<file path="src/rtl/sha256_padder.sv">
// SHA-256 message padder: packs 32-bit big-endian words into 512-bit blocks and appends 0x80, zero fill and the 64-bit bit length.
// One block in flight; in_ready drops while a block is held and there is no skid buffer.
module sha256_padder (
  input  logic         clk,
  input  logic         rst_n,
  input  logic         in_valid,
  output logic         in_ready,
  input  logic [31:0]  in_data,
  input  logic         in_last,
  input  logic [2:0]   in_bytes,
  output logic         blk_valid,
  input  logic         blk_ready,
  output logic [511:0] blk_data,
  output logic         blk_first,
  output logic         blk_last
);

  typedef enum logic [1:0] {
    FILL  = 2'd0,
    EMIT  = 2'd1,
    EXTRA = 2'd2
  } state_e;

  state_e            state_q, state_d;
  logic [3:0]        wcnt_q, wcnt_d;
  logic [63:0]       bcnt_q, bcnt_d;
  logic [0:15][31:0] buf_q, buf_d;
  logic              last_q, last_d;
  logic              ovf_q, ovf_d;
  logic              ovf_pad_q, ovf_pad_d;
  logic              first_q, first_d;

  logic [2:0]        nbytes;
  logic [6:0]        pos;
  logic [63:0]       total;
  logic [63:0]       len_bits;
  logic [63:0]       extra_len_bits;
  logic [31:0]       last_word;

  assign nbytes         = (in_bytes > 3'd4) ? 3'd4 : in_bytes;
  assign pos            = {1'b0, wcnt_q, 2'b00} + {4'b0000, nbytes};
  assign total          = bcnt_q + {61'd0, nbytes};
  assign len_bits       = {total[60:0], 3'b000};
  assign extra_len_bits = {bcnt_q[60:0], 3'b000};

  // Keep the valid bytes, place the 0x80 marker right after them, clear the rest.
  always_comb begin
    last_word = 32'h8000_0000;
    case (nbytes)
      3'd1:    last_word = {in_data[31:24], 24'h80_0000};
      3'd2:    last_word = {in_data[31:16], 16'h8000};
      3'd3:    last_word = {in_data[31:8], 8'h80};
      3'd4:    last_word = in_data;
      default: last_word = 32'h8000_0000;
    endcase
  end

  assign in_ready  = (state_q == FILL);
  assign blk_valid = (state_q != FILL);
  assign blk_data  = buf_q;
  assign blk_first = blk_valid & first_q;
  assign blk_last  = blk_valid & last_q;

  always_comb begin
    state_d   = state_q;
    wcnt_d    = wcnt_q;
    bcnt_d    = bcnt_q;
    buf_d     = buf_q;
    last_d    = last_q;
    ovf_d     = ovf_q;
    ovf_pad_d = ovf_pad_q;
    first_d   = first_q;

    case (state_q)
      FILL: begin
        if (in_valid) begin
          if (!in_last) begin
            buf_d[wcnt_q] = in_data;
            bcnt_d        = bcnt_q + 64'd4;
            wcnt_d        = wcnt_q + 4'd1;
            if (wcnt_q == 4'd15) begin
              state_d = EMIT;
              last_d  = 1'b0;
              ovf_d   = 1'b0;
            end
          end else begin
            bcnt_d = total;
            for (int i = 0; i < 16; i++) begin
              if (i > int'(wcnt_q)) buf_d[i] = 32'h0;
            end
            buf_d[wcnt_q] = last_word;
            // A full last word pushes the marker into the next word, if one is left.
            if (nbytes == 3'd4 && wcnt_q != 4'd15) buf_d[wcnt_q + 4'd1] = 32'h8000_0000;
            if (pos <= 7'd55) begin
              buf_d[14] = len_bits[63:32];
              buf_d[15] = len_bits[31:0];
              last_d    = 1'b1;
              ovf_d     = 1'b0;
            end else begin
              last_d    = 1'b0;
              ovf_d     = 1'b1;
              ovf_pad_d = (pos == 7'd64);
            end
            wcnt_d  = 4'd0;
            state_d = EMIT;
          end
        end
      end

      EMIT: begin
        if (blk_ready) begin
          first_d = 1'b0;
          if (last_q) begin
            state_d = FILL;
            wcnt_d  = 4'd0;
            bcnt_d  = 64'd0;
            buf_d   = '0;
            last_d  = 1'b0;
            first_d = 1'b1;
          end else if (ovf_q) begin
            buf_d     = '0;
            buf_d[0]  = ovf_pad_q ? 32'h8000_0000 : 32'h0;
            buf_d[14] = extra_len_bits[63:32];
            buf_d[15] = extra_len_bits[31:0];
            last_d    = 1'b1;
            ovf_d     = 1'b0;
            ovf_pad_d = 1'b0;
            state_d   = EXTRA;
          end else begin
            state_d = FILL;
          end
        end
      end

      EXTRA: begin
        if (blk_ready) begin
          state_d = FILL;
          wcnt_d  = 4'd0;
          bcnt_d  = 64'd0;
          buf_d   = '0;
          last_d  = 1'b0;
          first_d = 1'b1;
        end
      end

      default: state_d = FILL;
    endcase
  end

  always_ff @(posedge clk or negedge rst_n) begin
    if (!rst_n) begin
      state_q   <= FILL;
      wcnt_q    <= 4'd0;
      bcnt_q    <= 64'd0;
      buf_q     <= '0;
      last_q    <= 1'b0;
      ovf_q     <= 1'b0;
      ovf_pad_q <= 1'b0;
      first_q   <= 1'b1;
    end else begin
      state_q   <= state_d;
      wcnt_q    <= wcnt_d;
      bcnt_q    <= bcnt_d;
      buf_q     <= buf_d;
      last_q    <= last_d;
      ovf_q     <= ovf_d;
      ovf_pad_q <= ovf_pad_d;
      first_q   <= first_d;
    end
  end

endmodule

</file>
<file path="config.mk">
export PLATFORM = ihp-sg13g2
export DESIGN_NAME = sha256_padder
export DESIGN_NICKNAME = d
export VERILOG_FILES = /design/src/rtl/sha256_padder.sv
export SDC_FILE = /design/constraint.sdc
export NUM_CORES = 1
export LEC_CHECK = 0
export ABC_CLOCK_PERIOD_IN_PS = 4600
export BUFFER_PORTS_ARGS = -buffer_cell sg13g2_buf_1
export CAP_MARGIN = 20
export CORE_UTILIZATION = 62
export CTS_BUF_LIST = sg13g2_buf_4 sg13g2_buf_8
export CTS_CLUSTER_SIZE = 6
export DETAILED_ROUTE_END_ITERATION = 16
export PLACE_DENSITY_LB_ADDON = 0.05
export SLEW_MARGIN = 20
export SYNTH_ARGS = -nofsm -noshare
export SYNTH_HDL_FRONTEND = slang
export SYNTH_SLANG_ARGS = --single-unit
</file>
<file path="constraint.sdc">
create_clock -name clk -period 4.6 [get_ports clk]
set_input_delay 0.92 -clock clk [delete_from_list [all_inputs] [get_ports clk]]
set_output_delay 0.92 -clock clk [all_outputs]
set_load 0.02 [all_outputs]
</file>
<file path="ihp-sg13g2_excerpts/config.mk">
# From ihp-sg13g2/config.mk (excerpt)
# A value set with ?= is a default, which the design's own settings replace.
export DONT_USE_CELLS += \
sg13g2_lgcp_1 \
sg13g2_sighold \
sg13g2_slgcp_1 \
sg13g2_dfrbp_2
export MIN_ROUTING_LAYER    ?= Metal2
export MAX_ROUTING_LAYER    ?= Metal5
</file>
<file path="ihp-sg13g2_excerpts/tech.lef">
# From ihp-sg13g2/lef/sg13g2_tech.lef (excerpt)
LAYER Metal2
  TYPE ROUTING ;
  DIRECTION VERTICAL ;
  PITCH 0.48 ;
  WIDTH 0.20 ;
END Metal2
LAYER Metal3
  TYPE ROUTING ;
  DIRECTION HORIZONTAL ;
  PITCH 0.42 ;
  WIDTH 0.20 ;
END Metal3
LAYER Metal4
  TYPE ROUTING ;
  DIRECTION VERTICAL ;
  PITCH 0.48 ;
  WIDTH 0.20 ;
END Metal4
LAYER Metal5
  TYPE ROUTING ;
  DIRECTION HORIZONTAL ;
  PITCH 0.42 ;
  WIDTH 0.20 ;
END Metal5
# From ihp-sg13g2/lef/sg13g2_stdcell.lef (excerpt)
SITE CoreSite
  CLASS CORE ;
  SIZE 0.48 BY 3.78 ;
END CoreSite
</file>
<file path="ihp-sg13g2_excerpts/setRC.tcl">
# From ihp-sg13g2/setRC.tcl (excerpt)
# kohm/um and pF/um, for estimates until the routed wires are extracted.
set_layer_rc -layer Metal2 -resistance 2.53519E-03 -capacitance 1.69121E-04
set_layer_rc -layer Metal3 -resistance 1.54329E-03 -capacitance 1.82832E-04
set_layer_rc -layer Metal4 -resistance 6.31424E-04 -capacitance 1.66454E-04
set_layer_rc -layer Metal5 -resistance 6.84051E-04 -capacitance 8.57431E-05
set_wire_rc -signal -resistance 2.07259E-03 -capacitance 1.73072E-04
set_wire_rc -clock -resistance 2.48603E-03 -capacitance 1.44812E-04
</file>
<file path="ihp-sg13g2_excerpts/cells.lib">
/* Excerpt of the cell library that the flow read, with its values unchanged. It holds, for a
   selection of cell families, the type with the most total area after synthesis. Some cells of the
   worst setup path after layout are included. Delay tables are given for some arcs of that path,
   cut to the rows and columns near its slews and loads. Of an arc's conditions, only those that set
   its delay on the path are kept. The other tables are samples, cut to their first index points.
   Other cells, attributes and tables are omitted. */
/* ihp-sg13g2/lib/sg13g2_stdcell_typ_1p20V_25C.lib */
library (sg13g2_stdcell_typ_1p20V_25C) {
  delay_model : table_lookup;
  capacitive_load_unit (1,pf);
  leakage_power_unit : "1pW";
  time_unit : "1ns";
  voltage_unit : "1V";
  input_threshold_pct_fall : 50;
  input_threshold_pct_rise : 50;
  nom_temperature : 25;
  nom_voltage : 1.2;
  output_threshold_pct_fall : 50;
  output_threshold_pct_rise : 50;
  slew_lower_threshold_pct_fall : 20;
  slew_lower_threshold_pct_rise : 20;
  slew_upper_threshold_pct_fall : 80;
  slew_upper_threshold_pct_rise : 80;
  operating_conditions (sg13g2_stdcell_typ_1p20V_25C) {
    process : 1;
    temperature : 25;
    voltage : 1.2;
  }
  lu_table_template (TIMING_DELAY_7x7ds1) {
    variable_1 : input_net_transition;
    variable_2 : total_output_net_capacitance;
  }
  power_lut_template (passive_POWER_7x1ds1) {
    variable_1 : input_transition_time;
  }
  cell (sg13g2_a21o_1) {
    area : 12.7008;
    pin (X) {
      direction : "output";
      function : "((A1*A2)+B1)";
      max_capacitance : 0.3;
      timing () {
        related_pin : "A1";
        timing_sense : positive_unate;
        timing_type : combinational;
        when : "!B1";
        cell_rise (TIMING_DELAY_7x7ds1) {
          index_1 ("0.0966, 0.174, 0.3294");
          index_2 ("0.0234, 0.039");
          values ( \
            "0.187459, 0.231451", \
            "0.214006, 0.258032", \
            "0.252822, 0.297045" \
          );
        }
      }
      timing () {
        related_pin : "A2";
        timing_sense : positive_unate;
        timing_type : combinational;
        when : "!B1";
        cell_rise (TIMING_DELAY_7x7ds1) {
          index_1 ("0.0186, 0.0966, 0.174");
          index_2 ("0.001, 0.0234");
          values ( \
            "0.0846909, 0.155278", \
            "0.117911, 0.188922", \
            "0.142171, 0.214277" \
          );
        }
      }
    }
    pin (A1) {
      direction : "input";
      capacitance : 0.00271758;
      rise_capacitance : 0.00270998;
      fall_capacitance : 0.00272519;
    }
    pin (A2) {
      direction : "input";
      capacitance : 0.00280734;
      rise_capacitance : 0.00285139;
      fall_capacitance : 0.00276328;
    }
    pin (B1) {
      direction : "input";
      capacitance : 0.00263163;
      rise_capacitance : 0.00269596;
      fall_capacitance : 0.00256731;
    }
  }
  cell (sg13g2_buf_1) {
    area : 7.2576;
    pin (X) {
      direction : "output";
      function : "A";
      max_capacitance : 0.3;
      timing () {
        related_pin : "A";
        timing_sense : positive_unate;
        timing_type : combinational;
        cell_fall (TIMING_DELAY_7x7ds1) {
          index_1 ("0.0966, 0.174, 0.3294, 0.6408");
          index_2 ("0.0234, 0.039, 0.0648");
          values ( \
            "0.142136, 0.177085, 0.234525", \
            "0.163464, 0.198522, 0.256115", \
            "0.194589, 0.229552, 0.287209", \
            "0.237272, 0.27227, 0.32979" \
          );
        }
      }
    }
    pin (A) {
      direction : "input";
      capacitance : 0.00226339;
      rise_capacitance : 0.00229273;
      fall_capacitance : 0.00223405;
    }
  }
  cell (sg13g2_dfrbpq_1) {
    area : 48.9888;
    cell_leakage_power : 510.516;
    pin (Q) {
      direction : "output";
      function : "IQ";
      max_capacitance : 0.3;
      timing () {
        related_pin : "CLK";
        timing_sense : non_unate;
        timing_type : rising_edge;
        cell_rise (TIMING_DELAY_7x7ds1) {
          index_1 ("0.0186, 0.0966");
          index_2 ("0.001, 0.0234");
          values ( \
            "0.156312, 0.221556", \
            "0.193883, 0.259702" \
          );
        }
      }
    }
    pin (CLK) {
      direction : "input";
      capacitance : 0.00276968;
      rise_capacitance : 0.00296935;
      fall_capacitance : 0.00253673;
      internal_power () {
        rise_power (passive_POWER_7x1ds1) {
          index_1 ("0.0186, 0.0966");
          values ( \
            "0.0110468, 0.0106605" \
          );
        }
      }
    }
    pin (D) {
      direction : "input";
      capacitance : 0.00141962;
      rise_capacitance : 0.00140953;
      fall_capacitance : 0.00142972;
    }
    pin (RESET_B) {
      direction : "input";
      capacitance : 0.00508666;
      rise_capacitance : 0.00509659;
      fall_capacitance : 0.00507838;
    }
    ff (IQ,IQN) {
      clear : "RESET_B'";
      clocked_on : "CLK";
      next_state : "D";
    }
  }
  cell (sg13g2_nand2_1) {
    area : 7.2576;
    cell_leakage_power : 81.2456;
    pin (Y) {
      direction : "output";
      function : "!(A*B)";
      max_capacitance : 0.3;
      timing () {
        related_pin : "B";
        timing_sense : negative_unate;
        timing_type : combinational;
        cell_fall (TIMING_DELAY_7x7ds1) {
          index_1 ("0.174, 0.3294");
          index_2 ("0.039, 0.0648");
          values ( \
            "0.264002, 0.370969", \
            "0.323694, 0.43819" \
          );
        }
      }
    }
    pin (A) {
      direction : "input";
      capacitance : 0.00288593;
      rise_capacitance : 0.00292764;
      fall_capacitance : 0.00284422;
    }
    pin (B) {
      direction : "input";
      capacitance : 0.00297812;
      rise_capacitance : 0.00309603;
      fall_capacitance : 0.0028602;
    }
  }
  cell (sg13g2_o21ai_1) {
    area : 9.072;
    cell_leakage_power : 126.64;
    pin (Y) {
      direction : "output";
      function : "!((A1+A2)*B1)";
      max_capacitance : 0.3;
    }
    pin (A1) {
      direction : "input";
      capacitance : 0.00337155;
      rise_capacitance : 0.00346418;
      fall_capacitance : 0.00327892;
    }
    pin (A2) {
      direction : "input";
      capacitance : 0.0033406;
      rise_capacitance : 0.00352754;
      fall_capacitance : 0.00315366;
    }
    pin (B1) {
      direction : "input";
      capacitance : 0.00320963;
      rise_capacitance : 0.00329962;
      fall_capacitance : 0.00311964;
    }
  }
  cell (sg13g2_xnor2_1) {
    area : 14.5152;
    pin (Y) {
      direction : "output";
      function : "!(A^B)";
      max_capacitance : 0.3;
      timing () {
        related_pin : "A";
        timing_sense : non_unate;
        timing_type : combinational;
        cell_rise (TIMING_DELAY_7x7ds1) {
          index_1 ("0.0966, 0.174");
          index_2 ("0.001, 0.0234");
          values ( \
            "0.0819378, 0.218583", \
            "0.0990472, 0.246367" \
          );
        }
      }
    }
    pin (A) {
      direction : "input";
      capacitance : 0.00562179;
      rise_capacitance : 0.00565498;
      fall_capacitance : 0.0055886;
    }
    pin (B) {
      direction : "input";
      capacitance : 0.00508831;
      rise_capacitance : 0.00510961;
      fall_capacitance : 0.00506701;
    }
  }
}
</file>
# Use of the excerpt's cells after synthesis
synth_cell_usage:
  columns: ["cell", "n", "total_area_um2"]
  rows:
  - ["dfrbpq_1", 583, 28560.5]
  - ["o21ai_1", 539, 4889.8]
  - ["nand2_1", 440, 3193.3]
  - ["a21o_1", 148, 1879.7]
  - ["buf_1", 122, 885.4]
  - ["xnor2_1", 33, 479.0]
  - ["other types (29)", 1260, 13149.1]
  - ["all cells", 3125, 53036.9]

# Slew, load and delay along the final worst setup path
# Loads are pin plus wire capacitance. Wire resistance can move a delay away from a plain table lookup.
layout_path_start:
  kind: "flip-flop to flip-flop"
  launch_clock_arrival_ns: 0.4092
layout_path_arcs:
  columns: ["cell", "arc", "edges", "wire_delay_in_ns", "input_slew_ns", "fanout", "load_cap_pF", "cell_delay_ns"]
  rows:
  - ["dfrbpq_1", "CLK->Q", "rise->rise", 0.0000, 0.0312, 2, 0.0070, 0.1800]
  - ["buf_1", "A->X", "rise->rise", 0.0000, 0.0389, 8, 0.0382, 0.1652]
  - ["buf_1", "A->X", "rise->rise", 0.0007, 0.1610, 5, 0.0394, 0.2111]
  - ["xnor2_1", "A->Y", "rise->rise", 0.0014, 0.1662, 2, 0.0152, 0.1898]
  - ["buf_1", "A->X", "rise->rise", 0.0002, 0.1730, 7, 0.0776, 0.3206]
  - ["buf_1", "A->X", "rise->rise", 0.0010, 0.3194, 8, 0.0487, 0.2703]
  - ["nand2_1", "B->Y", "rise->fall", 0.0008, 0.2038, 7, 0.0477, 0.3113]
  - ["buf_1", "A->X", "fall->fall", 0.0005, 0.2846, 8, 0.0402, 0.2229]
  - ["nand2_1", "B->Y", "fall->rise", 0.0006, 0.1310, 7, 0.0340, 0.1801]
  - ["a21o_1", "A1->X", "rise->rise", 0.0005, 0.1582, 5, 0.0296, 0.2257]
  - ["buf_1", "A->X", "rise->rise", 0.0001, 0.1290, 8, 0.0463, 0.2217]
  - ["buf_1", "A->X", "rise->rise", 0.0010, 0.1934, 8, 0.0371, 0.2127]
  - ["a21o_1", "A2->X", "rise->rise", 0.0003, 0.1571, 1, 0.0043, 0.1476]
layout_capture:
  t_arrival_ns: 3.2754
  required_time_ns: 4.8703
  path_slack_ns: 1.5948

==> results.toml <==
[status]
status = "finished with violations"
violations = "max-fanout violations"

[clock_network]
cts_buffers = 115
cts.path.max_buffers = 3
cts_sinks = 583
post_cts_resized = 0
clockRootBuffer = "buf_8"
clk_latency_ns = 0.41
hold_buffers = 0
htreeDepth = 4
post-cts-setup-buffers = 0
tritoncts = "built"
clk_pin_slew_worst_paths_ns = 0.03

[placed_design]
dpl.hpwl_um = 122000
dp.cells = 3642
dpl_cell_area_um2 = 55000
io_buffers = 555
finalWeightedCongestion = 0.587

[route]
drc_errors = 0
via_per_inst = 7.19
highest_layer = "Metal5"
via_count = 27100
wirelength_metal2_um = 69500
drtIter0Drc = 2336
drt-pass1-iter-count = 5
drt-total-wl_um = 152000
route.metal3.wl_um = 66900
wire_per_inst_um = 40.2
drt.antenna.violating_nets = 0
detailroute.wirelength.metal4_um = 14100

[worst_setup_path]
worstSetupPathType = "flop to flop"
slowest_delay_ns = 0.32
critPathBufInv = 7
cp.arrival_ns = 3.28
critPathCaptureType = "flop"
cp_common_cell = "buf_1"
crit_family = "buffers and inverters"
path_max_fanout = 8
cpMaxStageDelayCell = "buf_1"
required_ns = 4.87
critPathLaunchType = "flop"
crit_chain = "buf_1, buf_1, xnor2_1, buf_1, buf_1, nand2_1, buf_1, nand2_1, a21o_1, buf_1, buf_1, a21o_1"

[sta]
fin_crit_ns = 3.01
maxSlewViolCount = 0
rsz0062_at_grt = "no"
max_slew_margin_pct = 67.0
finClkSkew_ns = 0.0329
setup_violations = 0
drv_fanout = 1
max_freq_mhz = 333
finalCritPeriodShare_pct = 65.3
hold_viol = 0
fin_tns_setup_ns = 0
worst_pin_slew_ns = 0.827

[floorplanning]
ioPinCount = 556
die_w_um = 327
start_util_pct = 62.4
die_area_um2 = 107000
fp.dieH_um = 327
taps = 0
core_area_um2 = 84900
rows = 77

[pwr]
leakage_uw = 2.00
peakVddDrop_uv = 9590
p_per_area_nw_per_um2 = 210

[yosys]
synth_commonest_cells = "dfrbpq_1, o21ai_1, nand2_1"
synth_area_um2 = 53000
synth_most_common_cell = "dfrbpq_1"
syn_nets = 3165
synth.avg_cell_area_um2 = 17.0
yosysUniqueCellTypes = 35
synthTopCellsByArea = "dfrbpq_1, o21ai_1, nand2_1"
ys_warn_count = 1
synth_top_area_cell = "dfrbpq_1"
synth_top_cell_area_share_pct = 53.9
synthCells = 3125
ys.flop_type = "dfrbpq_1"
seq_area_frac_synth_pct = 53.9
ys_ff_latch = 583

[layout]
areaGrowthSynthToFinish_pct = 9.50
nets = 3799
seq_area_um2 = 28600
final_cell_area_um2 = 58100
instances_no_fill = 3773
nFillCells = 4078
multi_input_area_um2 = 19200
diodes = 0
drive_gt1_share_pct = 4.24

[grt]
grt_pass1_vias = 26100
grt_antenna_before_repair = 0
grt_max_degree = 17
grt_util_all_layers_pct = 17.9
grt_overflow = 0
grt_pass1_wl_um = 217000

[hold_path]
hp-class = "flop to flop"

[job]
drv_cap = 0
[flip-flops by register name, summed over array words and instances, names as in the netlist]
name	count
wcnt_q	4
bcnt_q	61
ovf_pad_q	1
last_q	1
first_q	1
state_q	2
ovf_q	1
blk_data	512
[per-stage QoR]
| stage | worst slack, ns | power, uW | util (%) | hold WS, ns |
|---|---|---|---|---|
| 2_1_floorplan | 2.52 | 8280 | - | 0.274 |
| 3_3_place_gp | 1.55 | 8740 | 64.8 | 0.270 |
| 3_5_place_dp | 1.45 | 8770 | 64.8 | 0.274 |
| 4_1_cts | 1.68 | 12100 | 68.4 | 0.283 |
| 5_1_grt | 1.39 | 12500 | 68.4 | 0.295 |
| 6_report | 1.59 | 12200 | 68.4 | 0.282 |
[final timing paths]
check | from | end | slack, ns | cells past startpoint
min reg2reg | blk_data[232]$_DFFE_PN0P_ | blk_data[232]$_DFFE_PN0P_ | 0.28 | 2
min | blk_data[232]$_DFFE_PN0P_ | blk_data[232]$_DFFE_PN0P_ | 0.28 | 2
min in group asynchronous | rst_n | blk_data[79]$_DFFE_PN0P_ | 1.19 | 2
max in group asynchronous | rst_n | blk_data[361]$_DFFE_PN0P_ | 2.37 | 6
max | state_q[1]$_DFFE_PN0P_ | blk_data[348]$_DFFE_PN0P_ | 1.59 | 12
max reg2reg | state_q[1]$_DFFE_PN0P_ | blk_data[348]$_DFFE_PN0P_ | 1.59 | 12
[tightest hold or removal path, cell delays in order, from the launching register on]
cell      delay, ns
dfrbpq_1       0.17
nand2_1        0.04
o21ai_1        0.04
[layer usage]
metal   GRT usage [%]  vias up
Metal5          0.362        -
Metal4           2.58      103
Metal3           28.1     1620
Metal2           42.3    13100
Metal1              -    12300
[area by class of cell]
cell class / instances / share of cell area [%]
clock buffers: 129 / 5.24
clock inverters: 2 / 0.0281
inverters: 90 / 0.844
multi-input cells: 2033 / 33.0
flip-flops and latches: 583 / 49.2
repair buffers: 936 / 11.7
[kinds of logic after synthesis]
kind of cell | count (synthesis) | synth area share (%)
buf+inv | 509 | 10.0
compound gates | 897 | 17.0
xor+xnor | 47 | 1.29
flops | 583 | 53.9
mux | 31 | 1.06
simple gates | 1058 | 16.8
[power breakdown]
group          internal (uW)  switching, uW
clock                   2050           1420
combinational            337            952
sequential              7270            177
[cells in the final DEF, fill, tap and decap left out, types with 31 or more instances in the layout]
| cell type | instances |
|---|---|
| xnor2_1 | 33 |
| mux2_1 | 31 |
| buf_1 | 933 |
| a21o_1 | 148 |
| inv_1 | 91 |
| nand2b_1 | 59 |
| nand3_1 | 75 |
| o21ai_1 | 539 |
| nand2_1 | 440 |
| nor3_1 | 55 |
| buf_8 | 129 |
| nor2_1 | 196 |
| and2_1 | 51 |
| dfrbpq_1 | 583 |
| nand4_1 | 58 |
| a22oi_1 | 92 |
| a21oi_1 | 90 |
Power figures use the tool's default switching activity.
